### src/rtl/frame_stats_pkg.sv
// Shared definitions for the frame statistics path.
// Holds the scanner state encoding, the packed statistics record published
// at the end of each frame, and the range helper that both the scanner and
// the downstream normalizer use, so they agree on saturation and on the
// zero-range substitute.
package frame_stats_pkg;

  // Pixel width the statistics record is built for. Blocks that carry these
  // stats use this width for their data path.
  localparam int PIXW = 16;

  // Largest positive value representable at PIXW bits, held at PIXW+1 bits
  // so it can be compared against a widened difference.
  localparam logic signed [PIXW:0] RANGE_MAX = {2'b00, {(PIXW-1){1'b1}}};

  typedef enum logic [1:0] {
    IDLE   = 2'd0,
    SCAN   = 2'd1,
    DRAIN  = 2'd2,
    FINISH = 2'd3
  } scan_state_e;

  typedef struct packed {
    logic signed [PIXW-1:0] min_val;
    logic signed [PIXW-1:0] max_val;
    logic signed [PIXW-1:0] range_val;
  } stats_t;

  // max - min evaluated one bit wider so it cannot wrap. A flat frame gives
  // 1 so a divider downstream never sees zero; a spread wider than the
  // positive range clamps to the largest positive value.
  function automatic logic signed [PIXW-1:0] range_sat(
    input logic signed [PIXW-1:0] min_in,
    input logic signed [PIXW-1:0] max_in
  );
    logic signed [PIXW:0] diff;
    diff = {max_in[PIXW-1], max_in} - {min_in[PIXW-1], min_in};
    if (diff == '0) begin
      return {{(PIXW-1){1'b0}}, 1'b1};
    end else if (diff > RANGE_MAX) begin
      return RANGE_MAX[PIXW-1:0];
    end else begin
      return diff[PIXW-1:0];
    end
  endfunction

endpackage

### src/rtl/frame_minmax_scanner.sv
// Frame min/max scanner.
// On a start request, reads every pixel of a frame buffer in address order,
// tracks the signed minimum and maximum, and publishes min, max and a
// saturated range together with a one-cycle done pulse.
//
// Ports
//   i_clk       clock, all logic on the rising edge
//   i_rst_n     asynchronous active-low reset
//   i_start     scan request, only looked at while idle
//   o_busy      high whenever a scan is in progress
//   o_rd_valid  frame-buffer read strobe
//   o_rd_addr   frame-buffer read address
//   i_rd_data   signed read data, valid the cycle after its strobe
//   o_done      one-cycle pulse when new statistics are published
//   o_min       published frame minimum
//   o_max       published frame maximum
//   o_range     published max - min, saturated, never zero
module frame_minmax_scanner
  import frame_stats_pkg::*;
#(
  parameter int DATAW    = 16,
  parameter int MAX_ADDR = 768
) (
  input  logic                    i_clk,
  input  logic                    i_rst_n,
  input  logic                    i_start,
  output logic                    o_busy,
  output logic                    o_rd_valid,
  output logic [$clog2(MAX_ADDR)-1:0] o_rd_addr,
  input  logic signed [DATAW-1:0] i_rd_data,
  output logic                    o_done,
  output logic signed [DATAW-1:0] o_min,
  output logic signed [DATAW-1:0] o_max,
  output logic signed [DATAW-1:0] o_range
);

  localparam int ADDRW = $clog2(MAX_ADDR);
  localparam logic [ADDRW-1:0] LAST_ADDR = ADDRW'(MAX_ADDR - 1);

  // All state of the block lives in one record so reset and update are
  // a single assignment each.
  typedef struct packed {
    scan_state_e              state;
    logic [ADDRW-1:0]         addr;
    logic                     rd_valid;
    logic                     sample_valid;
    logic                     first;
    logic signed [DATAW-1:0]  run_min;
    logic signed [DATAW-1:0]  run_max;
    stats_t                   stats;
    logic                     done;
  } regs_t;

  regs_t regs_q, regs_d;

  always_ff @(posedge i_clk or negedge i_rst_n) begin
    if (!i_rst_n) begin
      regs_q <= '0;
    end else begin
      regs_q <= regs_d;
    end
  end

  always_comb begin
    regs_d              = regs_q;
    regs_d.done         = 1'b0;
    // Read data arrives one cycle after its strobe, so a delayed copy of
    // the strobe marks which cycles carry a pixel.
    regs_d.sample_valid = regs_q.rd_valid;

    // The running min/max only ever live here; the published record is
    // touched solely in FINISH so partial results never leak out.
    if (regs_q.sample_valid) begin
      if (regs_q.first) begin
        regs_d.run_min = i_rd_data;
        regs_d.run_max = i_rd_data;
        regs_d.first   = 1'b0;
      end else begin
        if (i_rd_data < regs_q.run_min) begin
          regs_d.run_min = i_rd_data;
        end
        if (i_rd_data > regs_q.run_max) begin
          regs_d.run_max = i_rd_data;
        end
      end
    end

    case (regs_q.state)
      IDLE: begin
        if (i_start) begin
          regs_d.state = SCAN;
          regs_d.first = 1'b1;
        end
      end
      SCAN: begin
        // First SCAN cycle raises the strobe at address 0; afterwards the
        // address steps every cycle until the last one has been issued.
        regs_d.rd_valid = 1'b1;
        if (regs_q.rd_valid) begin
          if (regs_q.addr == LAST_ADDR) begin
            regs_d.state    = DRAIN;
            regs_d.rd_valid = 1'b0;
            regs_d.addr     = '0;
          end else begin
            regs_d.addr = regs_q.addr + ADDRW'(1);
          end
        end
      end
      DRAIN: begin
        regs_d.state = FINISH;
      end
      FINISH: begin
        regs_d.stats.min_val   = regs_q.run_min;
        regs_d.stats.max_val   = regs_q.run_max;
        regs_d.stats.range_val = range_sat(regs_q.run_min, regs_q.run_max);
        regs_d.done            = 1'b1;
        regs_d.state           = IDLE;
      end
      default: begin
        regs_d.state = IDLE;
      end
    endcase
  end

  assign o_busy     = (regs_q.state != IDLE);
  assign o_rd_valid = regs_q.rd_valid;
  assign o_rd_addr  = regs_q.addr;
  assign o_done     = regs_q.done;
  assign o_min      = regs_q.stats.min_val;
  assign o_max      = regs_q.stats.max_val;
  assign o_range    = regs_q.stats.range_val;

endmodule

### config.mk
export PLATFORM = asap7
export DESIGN_NAME = frame_minmax_scanner
export DESIGN_NICKNAME = d
export VERILOG_FILES = /design/src/rtl/frame_stats_pkg.sv /design/src/rtl/frame_minmax_scanner.sv
export SDC_FILE = /design/constraint.sdc
export NUM_CORES = 1
export LEC_CHECK = 0
export BUFFER_PORTS_ARGS = -buffer_cell BUFx2_ASAP7_75t_R
export CORE_MARGIN = 1
export CORE_UTILIZATION = 30
export CORNER = BC
export CTS_CLUSTER_SIZE = 40
export DETAILED_ROUTE_END_ITERATION = 6
export PLACE_DENSITY_LB_ADDON = 0.3
export SLEW_MARGIN = 20
export SYNTH_ARGS = -nofsm -noshare
export SYNTH_HDL_FRONTEND = slang
export SYNTH_SLANG_ARGS = --single-unit
### constraint.sdc
# times in ps, capacitances in fF
create_clock -name i_clk -period 605 [get_ports i_clk]
set_clock_uncertainty 20 [all_clocks]
set_input_delay 60.5 -clock i_clk [delete_from_list [all_inputs] [get_ports i_clk]]
set_output_delay 60.5 -clock i_clk [all_outputs]
set_load 5 [all_outputs]
### asap7_excerpts/config.mk
# From asap7/config.mk (excerpt)
# The design's config.mk overrides what is set with ?=.
export DONT_USE_CELLS          = *x1p*_ASAP7* *xp*_ASAP7*
export DONT_USE_CELLS          += SDF* ICG*
export IO_PLACER_H             ?= M4
export IO_PLACER_V             ?= M5
export MIN_ROUTING_LAYER       ?= M2
export MIN_CLK_ROUTING_LAYER   ?= M4
export MAX_ROUTING_LAYER       ?= M7
### asap7_excerpts/tech.lef
# From asap7/lef/asap7_tech_1x_201209.lef (excerpt)
LAYER M1
  TYPE ROUTING ;
  DIRECTION VERTICAL ;
  PITCH 0.036 ;
  WIDTH 0.018 ;
END M1
LAYER M2
  TYPE ROUTING ;
  DIRECTION HORIZONTAL ;
  WIDTH 0.018 ;
  PITCH 0.045 0.036 ;
END M2
LAYER M3
  TYPE ROUTING ;
  DIRECTION VERTICAL ;
  PITCH 0.036 ;
  WIDTH 0.018 ;
END M3
LAYER M4
  TYPE ROUTING ;
  DIRECTION HORIZONTAL ;
  PITCH 0.048 ;
  WIDTH 0.024 ;
END M4
LAYER M5
  TYPE ROUTING ;
  DIRECTION VERTICAL ;
  PITCH 0.048 ;
  WIDTH 0.024 ;
END M5
LAYER M6
  TYPE ROUTING ;
  DIRECTION HORIZONTAL ;
  PITCH 0.064 ;
  WIDTH 0.032 ;
END M6
LAYER M7
  TYPE ROUTING ;
  DIRECTION VERTICAL ;
  PITCH 0.064 ;
  WIDTH 0.032 ;
  TYPE ROUTING ;
  DIRECTION VERTICAL ;
END M7
# From asap7/lef/asap7sc7p5t_28_R_1x_220121a.lef (excerpt)
SITE asap7sc7p5t
  CLASS CORE ;
  SIZE 0.054 BY 0.270 ;
END asap7sc7p5t
### asap7_excerpts/setRC.tcl
# From asap7/setRC.tcl (excerpt)
# kohm/um and fF/um, for estimates until the routed wires are extracted.
set_layer_rc -layer M2 -resistance 4.62311E-02 -capacitance 1.84542E-01
set_layer_rc -layer M3 -resistance 3.63251E-02 -capacitance 1.53955E-01
set_layer_rc -layer M4 -resistance 2.03083E-02 -capacitance 1.89434E-01
set_layer_rc -layer M5 -resistance 1.93005E-02 -capacitance 1.71593E-01
set_layer_rc -layer M6 -resistance 1.18619E-02 -capacitance 1.76146E-01
set_layer_rc -layer M7 -resistance 1.25311E-02 -capacitance 1.47030E-01
set_wire_rc -signal -resistance 3.23151E-02 -capacitance 1.73323E-01
set_wire_rc -clock -resistance 5.13971E-02 -capacitance 1.44549E-01
### asap7_excerpts/cells.lib
/* Parts of the Liberty data used for synthesis and timing (excerpt, values as in the source).
   Cells: for some kinds of gate, the type with the most total area after synthesis of run 1. It
   also covers part of the worst setup path after synthesis of run 1. Delay tables are given for
   some arcs of that path. Of an arc's conditions, only those that set its delay on the path are
   kept. All files have the units and conditions of the first. Everything else is left out. */
/* asap7/lib/NLDM/asap7sc7p5t_AO_RVT_FF_nldm_211120.lib.gz */
library (asap7sc7p5t_AO_RVT_FF_nldm_211120) {
  delay_model : table_lookup;
  capacitive_load_unit (1,ff);
  leakage_power_unit : "1pW";
  time_unit : "1ps";
  voltage_unit : "1V";
  nom_temperature : 0;
  nom_voltage : 0.77;
  operating_conditions (PVT_0P77V_0C) {
    process : 1;
    temperature : 0;
    voltage : 0.77;
  }
  lu_table_template (delay_template_7x7_x1) {
    variable_1 : input_net_transition;
    variable_2 : total_output_net_capacitance;
  }
  cell (AO21x1_ASAP7_75t_R) {
    area : 0.08748;
    pin (Y) {
      direction : output;
      function : "(A1 * A2) + (B)";
      timing () {
        related_pin : "A2";
        timing_sense : positive_unate;
        timing_type : combinational;
        cell_rise (delay_template_7x7_x1) {
          index_1 ("5, 10, 20, 40, 80, 160, 320");
          index_2 ("0.72, 1.44, 2.88, 5.76, 11.52, 23.04, 46.08");
          values ( \
            "12.3905, 14.6609, 18.7278, 26.4243, 41.5564, 71.7318, 132", \
            "13.773, 16.0403, 20.1113, 27.8128, 42.9539, 73.1253, 133.401", \
            "15.9433, 18.2661, 22.3658, 30.0145, 45.1426, 75.31, 135.583", \
            "18.6427, 20.9522, 25.113, 32.9493, 48.1292, 78.3025, 138.572", \
            "22.2918, 24.644, 28.7704, 36.5386, 51.8416, 82.3442, 142.557", \
            "26.7957, 29.3292, 33.5759, 41.3537, 56.4963, 86.8103, 147.537", \
            "31.6977, 34.6586, 39.2014, 47.1008, 62.3716, 92.7601, 153.257" \
          );
        }
      }
    }
    pin (A1) {
      direction : input;
      capacitance : 0.620008;
    }
    pin (A2) {
      direction : input;
      capacitance : 0.634173;
    }
    pin (B) {
      direction : input;
      capacitance : 0.634463;
    }
  }
}
/* asap7/lib/NLDM/asap7sc7p5t_INVBUF_RVT_FF_nldm_220122.lib.gz */
library (asap7sc7p5t_INVBUF_RVT_FF_nldm_211120) {
  cell (BUFx2_ASAP7_75t_R) {
    area : 0.0729;
    leakage_power () {
      value : 86.9786;
    }
    pin (Y) {
      direction : output;
      function : "A";
    }
    pin (A) {
      direction : input;
      capacitance : 0.577042;
    }
  }
}
/* asap7/lib/NLDM/asap7sc7p5t_OA_RVT_FF_nldm_211120.lib.gz */
library (asap7sc7p5t_OA_RVT_FF_nldm_211120) {
  cell (OA21x2_ASAP7_75t_R) {
    area : 0.10206;
    leakage_power () {
      value : 118.393;
    }
    pin (Y) {
      direction : output;
      function : "(A1 * B) + (A2 * B)";
    }
    pin (A1) {
      direction : input;
      capacitance : 0.618357;
    }
    pin (A2) {
      direction : input;
      capacitance : 0.64849;
    }
    pin (B) {
      direction : input;
      capacitance : 0.636321;
    }
  }
}
/* asap7/lib/NLDM/asap7sc7p5t_SIMPLE_RVT_FF_nldm_211120.lib.gz */
library (asap7sc7p5t_SIMPLE_RVT_FF_nldm_250407) {
  lu_table_template (delay_template_7x7) {
    variable_1 : input_net_transition;
    variable_2 : total_output_net_capacitance;
  }
  cell (FAx1_ASAP7_75t_R) {
    area : 0.20412;
    pin (CON) {
      direction : output;
      function : "(!A * !B) + (!A * !CI) + (!B * !CI)";
    }
    pin (SN) {
      direction : output;
      function : "(A * B * !CI) + (A * !B * CI) + (!A * B * CI) + (!A * !B * !CI)";
      timing () {
        related_pin : "CI";
        timing_sense : positive_unate;
        timing_type : combinational;
        when : "(A * !B)";
        cell_rise (delay_template_7x7) {
          index_1 ("5, 10, 20, 40, 80, 160, 320");
          index_2 ("0.72, 1.44, 2.88, 5.76, 11.52, 23.04, 46.08");
          values ( \
            "25.2989, 34.1257, 51.5621, 86.2676, 155.573, 294.061, 571.145", \
            "26.6817, 35.5693, 53.0608, 87.8148, 157.111, 295.631, 572.343", \
            "29.3073, 38.3929, 56.0334, 90.845, 160.242, 298.621, 575.542", \
            "33.3729, 43.3917, 61.7854, 96.9287, 166.413, 304.866, 581.686", \
            "39.1157, 50.5266, 71.0617, 108.455, 178.766, 317.382, 594.239", \
            "46.3712, 59.7343, 83.8411, 126.162, 201.722, 342.329, 619.291", \
            "55.4028, 71.3028, 99.82, 149.57, 235.904, 388.049, 669.512" \
          );
        }
      }
    }
    pin (A) {
      direction : input;
      capacitance : 2.04328;
    }
    pin (B) {
      direction : input;
      capacitance : 2.24198;
    }
    pin (CI) {
      direction : input;
      capacitance : 1.65129;
    }
  }
}
/* asap7/lib/NLDM/asap7sc7p5t_SEQ_RVT_FF_nldm_220123.lib */
library (asap7sc7p5t_SEQ_RVT_FF_nldm_220123) {
  cell (DFFASRHQNx1_ASAP7_75t_R) {
    area : 0.37908;
    leakage_power () {
      value : 190.671;
    }
    pin (QN) {
      direction : output;
      function : "IQN";
    }
    pin (CLK) {
      direction : input;
      capacitance : 0.503152;
    }
    pin (D) {
      direction : input;
      capacitance : 0.623429;
    }
    pin (RESETN) {
      direction : input;
      capacitance : 0.802909;
    }
    pin (SETN) {
      direction : input;
      capacitance : 1.16446;
    }
    ff (IQN,IQNN) {
      clear : "!SETN";
      clocked_on : "CLK";
      next_state : "!D";
      preset : "!RESETN";
    }
  }
}
# --- Yosys cells after proc, flatten, opt, wreduce, memory -nomap -nowiden ---
# Index checks and enable logic that the tools add are counted.
# Widths: inputs -> output; s select.
classes:
  eq_ne: 7
  order_cmp: 3
  muxes: 15
  add_sub_neg: 2
  reduce_logical: 9
ops:
  columns: ["operator", "count"]
  rows:
  - ["$mux 16", 4]
  - ["$mux 33", 1]
  - ["$mux 32", 1]
  - ["$gt 17x16->1 const B", 1]
  - ["$logic_not 17->1", 1]
  - ["$sub 16x16->17", 1]
  - ["$gt 16x16->1", 1]
  - ["$lt 16x16->1", 1]
  - ["$mux 13", 1]
  - ["$add 10x1->10 const B", 1]
  - ["$eq 10x10->1 const B", 1]
  - ["$mux 10", 1]
  - ["$pmux 2 s4", 1]
  - ["$ne 2x2->1 const B", 3]
  - ["$reduce_and 2->1", 3]
  - ["$reduce_bool 2->1", 3]
  - ["$eq 2x2->1 const B", 2]
  - ["$mux 1", 4]
  - ["$mux 2", 2]
  - ["$reduce_and 3->1", 1]
  - ["$eq 2x1->1 const B", 1]
  - ["$logic_not 2->1", 1]
word_totals:
  out_inout_bits: 61
  in_bits: 19
  reg_bits: 96

# --- Logic depth before layout (Yosys ltp) ---
# Gate-level depths: netlist of run 1.
logic_depth:
  ltp_word: 6
  depth_mapped: 16
  ltp_nobuf: 15

# --- Worst setup path before layout of run 1 ---
# No wires, ideal clock.
synth_timing:
  path_type: "reg2reg"
  start: "register regs_q[66] (netlist name)"
  end: "register regs_q, in the netlist o_range[0]"
  path_stages_with_launch: 16
  setup_time_ps: 14.7
  slack_ps: 181.4
  t_arrival_ps: 388.8
  period_less_slack_ps: 423.6
  path_cell_list: "DFFASRHQNx1 -> INVx1 -> OA211x2 -> AOI221x1 -> AOI21x1 -> OA211x2 -> MAJx2 -> AO221x1 -> NAND2x1 -> FAx1 -> OA21x2 -> AND4x1 -> AND4x1 -> AND4x1 -> AND5x1 -> AO21x1"
synth_between:
  elab_chain_cells: 4
  word_cells_on_any_way: 5
synth_rtl:
  columns: ["item", "line", "text"]
  rows:
  - ["start, declared", "frame_minmax_scanner.sv:54", "regs_t regs_q, regs_d;"]
  - ["start signal, assigned", "frame_minmax_scanner.sv:60", "regs_q <= regs_d;"]
  - ["$sub 16x16->17 *", "frame_stats_pkg.sv:37", "diff = {max_in[PIXW-1], max_in} - {min_in[PIXW-1], min_in};"]
  - ["$gt 17x16->1", "frame_stats_pkg.sv:40", "end else if (diff > RANGE_MAX) begin"]
  - ["$mux 16", "frame_stats_pkg.sv:40", null]
  - ["$mux 16 *", "frame_stats_pkg.sv:38", "if (diff == '0) begin"]
# Every way passes the cells marked *; elsewhere a longest branch is shown, timed or not.
# A chain may end at the register's enable or synchronous reset.

# --- Worst setup path in the final report of run 1 ---
# Same ends and word-level chain as after synthesis.

# --- Use of the excerpt's cells after synthesis of run 1 ---
synth_cell_usage:
  columns: ["cell", "count", "total_area_um2"]
  rows:
  - ["DFFASRHQNx1", 96, 36.392]
  - ["OA21x2", 72, 7.348]
  - ["BUFx2", 92, 6.707]
  - ["AO21x1", 15, 1.312]
  - ["FAx1", 2, 0.408]
  - ["other types (40)", 442, 43.682]
  - ["all cells", 719, 95.849]

# --- Slew, load and delay along the worst setup path after synthesis of run 1 ---
# No wires, ideal clock.
synth_path_start:
  path_type: "reg2reg"
  launch_clk_at_ps: 0.0
synth_arcs:
  columns: ["cell", "arc", "edges", "input_slew_ps", "load_cap_fF", "cell_delay_ps", "out_arrival_ps"]
  rows:
  - ["DFFASRHQNx1", "CLK to QN", "rise to rise", 0.0, 6.22, 55.8, 55.8]
  - ["INVx1", "A to Y", "rise to fall", 46.4, 2.13, 16.4, 72.2]
  - ["OA211x2", "B to Y", "fall to fall", 20.5, 0.95, 29.5, 101.7]
  - ["AOI221x1", "C to Y", "fall to rise", 10.0, 3.20, 20.0, 121.7]
  - ["AOI21x1", "A1 to Y", "rise to fall", 35.1, 1.07, 12.6, 134.3]
  - ["OA211x2", "A1 to Y", "fall to fall", 15.3, 2.95, 27.4, 161.7]
  - ["MAJx2", "C to Y", "fall to fall", 15.1, 0.49, 20.4, 182.1]
  - ["AO221x1", "A2 to Y", "fall to fall", 6.5, 1.05, 22.6, 204.7]
  - ["NAND2x1", "A to Y", "fall to rise", 10.4, 1.65, 12.1, 216.8]
  - ["FAx1", "CI to SN", "rise to rise", 15.5, 1.93, 43.1, 259.9]
  - ["OA21x2", "B to Y", "rise to rise", 48.8, 0.63, 21.1, 281.1]
  - ["AND4x1", "D to Y", "rise to rise", 7.1, 0.63, 21.4, 302.5]
  - ["AND4x1", "D to Y", "rise to rise", 9.9, 0.63, 21.8, 324.3]
  - ["AND4x1", "D to Y", "rise to rise", 9.9, 0.52, 21.3, 345.6]
  - ["AND5x1", "D to Y", "rise to rise", 9.2, 0.63, 29.4, 375.0]
  - ["AO21x1", "A2 to Y", "rise to rise", 11.8, 0.62, 13.9, 388.8]
synth_capture:
  t_arrival_ps: 388.8
  t_required_ps: 570.3
  slack_ps: 181.4

==> impl_metrics.json, run 1 <==
{
  "globalRoute.totalOverflow": 0,
  "die_y_um": 19.87,
  "grt_max_degree": 63,
  "hold_violations": 0,
  "syn_area_per_cell_um2": 0.1333,
  "clockRootBuffer": "BUFx4",
  "cp.arrival_ps": 480,
  "irDropWorstVdd_uv": 2708,
  "antennaDiodeCount": 0,
  "drtIter0Drc": 188,
  "synth.distinct_cells": 45,
  "nets": 816,
  "pin_count": 80,
  "grt_setup_unrepaired": "false",
  "gp_congestion": 0.5813,
  "num_vias": 6359,
  "cp-start-kind": "register",
  "fin_crit_sh_pct": 76.45,
  "synth-async-reset-ratio_pct": 100.0,
  "cts_sinks": 96,
  "postCtsSetupBuffers": 0,
  "viasPerCell": 6.838,
  "critical_path_class": "reg -> reg",
  "cp-end-kind": "register",
  "relSlewSlack_pct": 27.97,
  "synth_area_um2": 95.85,
  "final.setup.tns_ps": 0,
  "core_um2": 312.7,
  "worst_pin_slew_ps": 230.5,
  "h-tree-depth": 3,
  "ys.warnings.count": 1,
  "design.die.area_um2": 395.0,
  "static-leakage-power_nw": 55.18,
  "initial_core_util_pct": 30.65,
  "worstPathRequired_ps": 622,
  "rows": 65,
  "wl_um": 2011,
  "post_drt_wl_per_cell_um": 2.162,
  "yosysMostFrequentCell": "INVx1",
  "cts_buffers": 9,
  "synth_ff_type": "DFFASRHQNx1",
  "status": "complete, no violations",
  "drc": 0,
  "period_needed_ps": 462.5,
  "ant_nets": 0,
  "slew_viol_final": 0,
  "max_freq_ghz": 2.162,
  "hold_path_class": "in -> async",
  "total_power_mw": 1.359,
  "synth_cells": 719,
  "synth_top_area_cell": "DFFASRHQNx1",
  "cap_violations": 0,
  "seq_area_frac_synth_pct": 37.97,
  "synthTopCellsByCount": "100 x INVx1, 96 x DFFASRHQNx1, 92 x BUFx2, 72 x OA21x2, 71 x NAND2x1",
  "clkLatencyLatePin_ps": 51,
  "grt_first_pass_wirelength_um": 3039,
  "postLayoutCoreUtil_pct": 32.91,
  "first_global_vias": 5580,
  "hpwl_um": 1545,
  "clk_pin_slew_ps": 25,
  "cts_tree": "built",
  "portBuffers": 79,
  "path_max_fanout": 6,
  "synthTopCellsByArea": "DFFASRHQNx1 38%, OA21x2 7.7%, BUFx2 7.0%",
  "fillerInstances": 1554,
  "synth.top_cell.area_share_pct": 37.97,
  "drive_gt1_share_pct": 34.13,
  "track_usage_pct": 6.187,
  "finalSetupViolCount": 0,
  "dr.pass1.iters": 4,
  "die_x_um": 19.87,
  "cts_max_path_buffers": 2,
  "syn_to_final_growth_pct": 7.393,
  "ys_ff_latch": 96,
  "power_density_nw_per_um2": 13200
}
-- state kept, by name, summed over array words and instances, names as in the netlist --
name        cells
regs_q         36
o_range        16
o_done          1
o_rd_addr      10
o_max          16
o_rd_valid      1
o_min          16
-- what timing repair did --
item | 4_1_cts | 5_1_grt
hold buffers | 1 | 0
gates resized for setup | 0 | 0
hold endpoints to repair | 1 | 0
-- report_power, final --
part | switching, mW | internal [mW]
Sequential | 0.121 | 0.235
Clock | 0.0910 | 0.0581
Combinational | 0.420 | 0.434
Total | 0.632 | 0.727
-- worst max-delay path: stages (launching register included) --
cell,delay (ps)
DFFASRHQNx1,64
INVx1,19
OA211x2,31
AOI221x1,22
AOI21x1,16
OA211x2,29
MAJx2,21
AO221x1,23
NAND2x1,13
FAx1,55
OA21x2,23
AND4x1,22
AND4x1,23
AND4x1,22
AND5x1,30
AO21x1,14
-- through the flow --
step / instance area (um^2) / hold WS, ps / std cells / setup WS [ps]
detailed placement: 100.6 / 19.02 / 913 / 146.0
CTS: 102.9 / 5.847 / 930 / 141.8
floorplan: 100.0 / 17.22 / 814 / 181.4
global placement: 100.6 / 18.31 / 913 / 152.6
global route: 102.9 / 5.267 / 930 / 127.2
finish: 102.9 / 6.946 / 930 / 142.5
-- layout by cell type, fill, tap and decap left out, types with 3 or more instances in the layout --
| master | instances |
|---|---|
| BUFx4 | 9 |
| OAI21x1 | 10 |
| XOR2x2 | 12 |
| OA211x2 | 15 |
| OR2x2 | 6 |
| OR5x1 | 6 |
| AO32x1 | 5 |
| OAI22x1 | 6 |
| AND2x2 | 18 |
| XNOR2x2 | 27 |
| BUFx2 | 80 |
| DFFASRHQNx1 | 96 |
| NOR2x1 | 9 |
| OR3x1 | 28 |
| OR4x1 | 6 |
| OA21x2 | 72 |
| INVx1 | 100 |
| NAND2x1 | 71 |
| OA22x2 | 4 |
| AO221x1 | 4 |
| AND3x1 | 17 |
| AOI21x1 | 10 |
| AOI22x1 | 18 |
| AO21x1 | 15 |
| AO22x1 | 8 |
| TIEHIx1 | 96 |
| MAJx2 | 12 |
| AND5x1 | 3 |
| AND4x1 | 8 |
-- per-layer routing --
| layer | global-route usage, % | vias up | wire [um] |
|---|---|---|---|
| M2 | 15.60 | 3661 | 883 |
| M7 | 0 | - | 0 |
| M3 | 11.38 | 275 | 918 |
| M5 | 1.317 | 0 | 46 |
| M6 | 0 | 0 | 0 |
| M4 | 2.062 | 47 | 164 |
| M1 | - | 2376 | - |
-- path summary, 6_finish.rpt --
check / start / end / slack [ps] / cells after the start
worst max-delay path: regs_q[66] / o_range[0] / 142 / 15
max in group asynchronous: i_rst_n / regs_q[66] / 413 / 2
worst min register to register: o_range[8] / o_range[8] / 19 / 1
min in group i_clk: i_rd_data[0] / regs_q[49] / 8 / 2
worst min-delay path: i_rst_n / o_min[12] / 7 / 1
worst max register to register: regs_q[66] / o_range[0] / 142 / 15
-- final cells by class --
class | count | area, um^2 | share of cell area (%)
flip-flops and latches | 96 | 36.39 | 35.35
clock inverters | 5 | 0.9623 | 0.9348
multi-input cells | 409 | 45.87 | 44.56
tie cells | 96 | 4.199 | 4.079
well taps | 130 | 3.791 | 3.683
repair buffers | 82 | 6.007 | 5.836
clock buffers | 11 | 1.268 | 1.232
inverters | 101 | 4.447 | 4.320
-- logic make-up (layout without fill, tap and decap cells) --
family                     after synthesis  after routing  synth area share (%)
buffers and inverters                  213            199                 14.13
other                                    1             96               0.04563
and+or+nand+nor                        177            177                 17.01
AOI/OAI and AO/OA                      178            178                 22.07
DFF                                     96             96                 37.97
adders and majority gates               14             14                 2.069
xor gates and xnor gates                40             40                 6.708
No activity file was read; power rests on OpenSTA's default activity.
==> inputs of run 2 (changes only) <==
clock period = 459 ps   (was 605 ps; I/O delays follow)
==> run 2 against run 1 <==
Die area did not move. Core utilization rose by 1.1 points. Setup slack got worse by 120 ps. Global-route usage rose by 0.23 points. Critical endpoint unchanged. Largest cell class unchanged. Highest routed layer unchanged.
==> impl_metrics.json, run 2 (synthesis results as in run 1) <==
{
  "status": "complete, no violations",
  "cts_sinks": 96,
  "drtIter0Drc": 176,
  "drive_gt1_share_pct": 37.26,
  "largest_register_ffs": 36,
  "drc": 0,
  "globalRoute.totalOverflow": 0,
  "pwr-share-clk_pct": 11.4,
  "cp.arrival_ps": 456,
  "wl_m4_um": 150,
  "hold_path_class": "in -> async",
  "internal_power_mw": 1.030,
  "viasPerCell": 6.658,
  "critical_path_class": "reg -> reg",
  "fillerInstances": 1546,
  "timing.rr.start": "regs_q[54]",
  "crit_chain": "BUFx6f, INVx1, AO22x1, AO32x1, AOI21x1, OA211x2, MAJx2, AO221x1, NAND2x1, FAx1, BUFx3, OA21x2, AND4x1, AND4x1, AND4x1, AND5x1, AO21x1",
  "grt_setup_unrepaired": "false",
  "layout_common_cells": "100 x INVx1, 99 x BUFx2, 96 x DFFASRHQNx1, 96 x TIEHIx1, 72 x OA21x2",
  "final_common_cell": "INVx1",
  "dr.pass1.iters": 4,
  "fin_crit_sh_pct": 95.60,
  "die_x_um": 19.87,
  "h-tree-depth": 3,
  "seq_power_share_pct": 21.1,
  "core_um2": 312.7,
  "initial_core_util_pct": 30.65,
  "design.die.area_um2": 395.0,
  "max_freq_ghz": 2.279,
  "hpwl_um": 1592,
  "finalSetupViolCount": 0,
  "pin_count": 80,
  "wl_m3_um": 938,
  "syn_to_final_growth_pct": 10.85,
  "power_density_nw_per_um2": 17740,
  "clkLatencyLatePin_ps": 52,
  "wl_um": 2066,
  "first_global_vias": 5803,
  "path_max_fanout": 5,
  "final-instance-count-excl-fill": 970,
  "fin_hold_ws_ps": 0.5541,
  "track_usage_pct": 6.422,
  "worst_path_max_delay_cell": "DFFASRHQNx1",
  "cp-end-kind": "register",
  "num_vias": 6458,
  "cts_buffers": 9,
  "cpMostUsedCell": "AND4x1",
  "slew_viol_final": 0,
  "clk_pin_slew_ps": 24,
  "grt_max_degree": 67,
  "post_drt_wl_per_cell_um": 2.130,
  "grt_first_pass_wirelength_um": 3166,
  "critPathLaunch": "regs_q[54]",
  "gp_congestion": 0.5873,
  "hold_buffers": 19,
  "cts_tree": "built",
  "critPathMaxStageDelay_ps": 59,
  "wl_m2_um": 931,
  "rows": 65,
  "ant_nets": 0,
  "worstPathRequired_ps": 476,
  "cts-resized-gates": 0,
  "relSlewSlack_pct": 42.15,
  "hold_violations": 0,
  "irDropWorstVdd_uv": 3681,
  "cts_max_path_buffers": 2,
  "postLayoutCoreUtil_pct": 33.97,
  "path_delay_family": "compound AO/OA/AOI/OAI gates",
  "final.setup.tns_ps": 0,
  "dp_cells": 934,
  "clockRootBuffer": "BUFx4",
  "path_buf_inv": 3,
  "static-leakage-power_nw": 57.68,
  "pwr-share-comb_pct": 67.5,
  "period_needed_ps": 438.8,
  "nets": 856,
  "total_power_mw": 1.885,
  "die_y_um": 19.87,
  "worst_pin_slew_ps": 185.1,
  "portBuffers": 79,
  "p_sw_share_pct": 45.36,
  "postCtsSetupBuffers": 0,
  "cap_violations": 0,
  "antennaDiodeCount": 0,
  "top_register": "regs_q",
  "p_sw_mw": 0.8552,
  "cp-start-kind": "register"
}
==> run 2: cell count changes in the layout (fill, tap and decap cells not counted), sizes merged <==
| cell | delta |
|---|---|
| BUF | +41 |
| CKINVDC | -1 |
==> run 2: worst reg2reg max path, delay by kind of cell, from the launching register on <==
kind,cells,stage delay (ps)
buffers and inverters,3,50
adders and majority gates,2,55
AOI/OAI and AO/OA,7,132
DFF,1,59
and+or+nand+nor,5,110
==> run 2: path summary, 6_finish.rpt <==
| kind | cells past startpoint | endpoint | slack [ps] |
|---|---|---|---|
| max | 17 | o_range[0] | 20 |
| min | 2 | o_max[12] | 0.6 |
| max reg2reg | 17 | o_range[0] | 20 |
| min reg2reg | 1 | o_range[14] | 19 |
| max in group asynchronous | 3 | o_rd_addr[5] | 331 |
| min in group i_clk | 3 | regs_q[49] | 5 |
==> run 2: final cells by class <==
class | instances | area (um^2) | area share, %
multi-input combinational | 409 | 45.87 | 43.17
sequential | 96 | 36.39 | 34.25
timing repair buffer | 122 | 9.346 | 8.797
inverter | 101 | 4.447 | 4.186
tie | 96 | 4.199 | 3.952
tap | 130 | 3.791 | 3.568
clock buffer | 12 | 1.618 | 1.523
clock inverter | 4 | 0.5832 | 0.5489
==> run 2: routing by layer <==
metal / part of all wire (%) / GRT usage (%) / vias to the layer above
M1: - / - / 2455
M2: 45 / 16.52 / 3683
M3: 45 / 11.84 / 274
M4: 7.3 / 1.692 / 46
M5: 2.2 / 1.422 / 0
M6: 0 / 0 / 0
M7: 0 / 0 / -
==> run 2: power groups by stage <==
stage          Combinational, mW  Sequential, mW  Clock, mW
3_3_place_gp                1.27           0.405          0
3_5_place_dp                1.27           0.406          0
2_1_floorplan               1.20           0.346          0
4_1_cts                     1.27           0.398      0.218
5_1_grt                     1.32           0.405      0.227
6_report                    1.27           0.398      0.214
==> run 2: per-stage QoR <==
stage | area [um^2] | worst slack [ps]
floorplan | 100.0 | 35.45
global placement | 102.6 | 32.81
detailed placement | 102.6 | 26.47
CTS | 106.2 | 21.99
global route | 106.2 | 6.861
finish | 106.2 | 20.18
==> inputs of run 3 (changes only) <==
RECOVER_POWER = 100   (was not set)
SLEW_MARGIN = 10   (was 20)
==> run 3 against run 2 <==
The run now ends with hold timing unresolved. Flip-flop and latch count stayed put. Sequential share of layout area up 0.061 points. Global-route usage is the same. Register-to-register slack hardly changed. Critical path depth stayed put. Non-clock buffer count stayed put. Critical endpoint unchanged. Largest power group unchanged. Highest routed layer unchanged.
==> impl_metrics.json, run 3 (synthesis results as in run 1) <==
{
  "num_vias": 6501,
  "finalSetupViolCount": 0,
  "relSlewSlack_pct": 22.72,
  "status": "finished with violations",
  "wl_m4_um": 153,
  "postCtsSetupBuffers": 0,
  "largest_register_ffs": 36,
  "antennaDiodeCount": 0,
  "first_global_vias": 5803,
  "hpwl_um": 1592,
  "layout_common_cells": "101 x INVx1, 101 x BUFx2, 96 x DFFASRHQNx1, 96 x TIEHIx1, 72 x OA21x2",
  "drc": 0,
  "fin_hold_ws_ps": -0.5411,
  "clockRootBuffer": "BUFx4",
  "ant_nets": 0,
  "drtIter0Drc": 156,
  "static-leakage-power_nw": 57.44,
  "critical_path_class": "reg -> reg",
  "ff2ff_path_depth": 17,
  "pin_count": 80,
  "clkLatencyLatePin_ps": 52,
  "cap_violations": 0,
  "core_um2": 312.7,
  "cts_tree": "built",
  "worstPathRequired_ps": 477,
  "globalRoute.totalOverflow": 0,
  "cts_sinks": 96,
  "gp_congestion": 0.5873,
  "grt_setup_unrepaired": "false",
  "irDropWorstVdd_uv": 3682,
  "syn_to_final_growth_pct": 10.65,
  "worst_pin_slew_ps": 247.3,
  "wl_um": 2075,
  "post_drt_wl_per_cell_um": 2.139,
  "fin_crit_sh_pct": 95.64,
  "cts_buffers": 9,
  "drive_gt1_share_pct": 36.90,
  "nets": 856,
  "track_usage_pct": 6.422,
  "rows": 65,
  "pre_cts_ws_ps": 26.47,
  "power_density_nw_per_um2": 17810,
  "die_x_um": 19.87,
  "path_max_fanout": 5,
  "final.setup.tns_ps": 0,
  "design.die.area_um2": 395.0,
  "grt_first_pass_wirelength_um": 3166,
  "h-tree-depth": 3,
  "dr.pass1.iters": 3,
  "portBuffers": 79,
  "period_needed_ps": 439.0,
  "setup_ws_ps": 20.01,
  "cts_max_path_buffers": 2,
  "hold_violations": 2,
  "wl_m3_um": 946,
  "initial_core_util_pct": 30.65,
  "cts-resized-gates": 0,
  "hold_path_class": "in -> async",
  "cp.arrival_ps": 457,
  "cp-start-kind": "register",
  "grt_max_degree": 67,
  "total_power_mw": 1.889,
  "cp-end-kind": "register",
  "top_register": "regs_q",
  "viasPerCell": 6.702,
  "failed_checks": "hold timing",
  "postLayoutCoreUtil_pct": 33.91,
  "max_freq_ghz": 2.278,
  "die_y_um": 19.87,
  "clk_pin_slew_ps": 24,
  "wl_m2_um": 929,
  "slew_viol_final": 0
}
[run 3: cell types whose count changed in the layout (fill, tap and decap cells not counted)]
cell | previous run | this run
NOR2x2 | 1 | 0
BUFx6f | 2 | 1
BUFx3 | 21 | 20
NOR2x1 | 9 | 10
INVx1 | 100 | 101
BUFx2 | 99 | 101
AO21x1 | 15 | 16
AO21x2 | 1 | 0
INVx3 | 2 | 1
[run 3: final cells by class]
cell class | count | area [um^2]
clock buffers | 12 | 1.618
fillers | 1549 | 206.7
multi-input cells | 409 | 45.80
tie cells | 96 | 4.199
well taps | 130 | 3.791
inverters | 101 | 4.418
clock inverters | 4 | 0.5832
repair buffers | 122 | 9.258
flip-flops and latches | 96 | 36.39
[run 3: worst max-delay path, stage by stage, from the launching register on]
cell         delay (ps)
DFFASRHQNx1          59
BUFx6f               22
INVx1                 7
AO22x1               16
AO32x1               23
AOI21x1              10
OA211x2              29
MAJx2                21
AO221x1              23
NAND2x1              13
FAx1                 33
BUFx3                19
OA21x2               16
AND4x1               22
AND4x1               23
AND4x1               22
AND5x1               30
AO21x1               15
[run 3: final timing paths]
kind                               from      endpoint  slack (ps)
setup / recovery             regs_q[54]    o_range[0]          20
hold reg to reg             o_range[14]   o_range[14]          19
max in group asynchronous       i_rst_n  o_rd_addr[0]         286
min in group i_clk         i_rd_data[0]    regs_q[49]           5
setup reg to reg             regs_q[54]    o_range[0]          20
hold / removal                  i_rst_n     o_max[12]        -0.5
[run 3: power by group]
part / total, mW / switching [mW] / internal (mW)
registers: 0.398 / 0.0890 / 0.309
logic: 1.28 / 0.649 / 0.627
clock network: 0.215 / 0.117 / 0.0975
[run 3: stage by stage]
stage	std cells	area (um^2)	hold slack, ps
after floorplan	814	100.0	8.997
after global placement	934	102.6	18.40
after detailed placement	934	102.6	18.77
after CTS	969	106.2	1.517
after global routing	970	106.1	3.092
final	970	106.1	-0.5411
[run 3: what timing repair did]
item | in CTS | in global routing
hold buffers | 19 | 1
setup endpoints to repair | 0 | 0
endpoints found under the hold margin | 27 | 1
[run 3: per-layer routing]
metal,global-route usage (%),part of all wire [%],vias to the layer above
M3,11.84,46,279
M5,1.422,2.2,0
M6,0,0,0
M2,16.52,45,3722
M4,1.692,7.4,45
M7,0,0,-
M1,-,-,2455
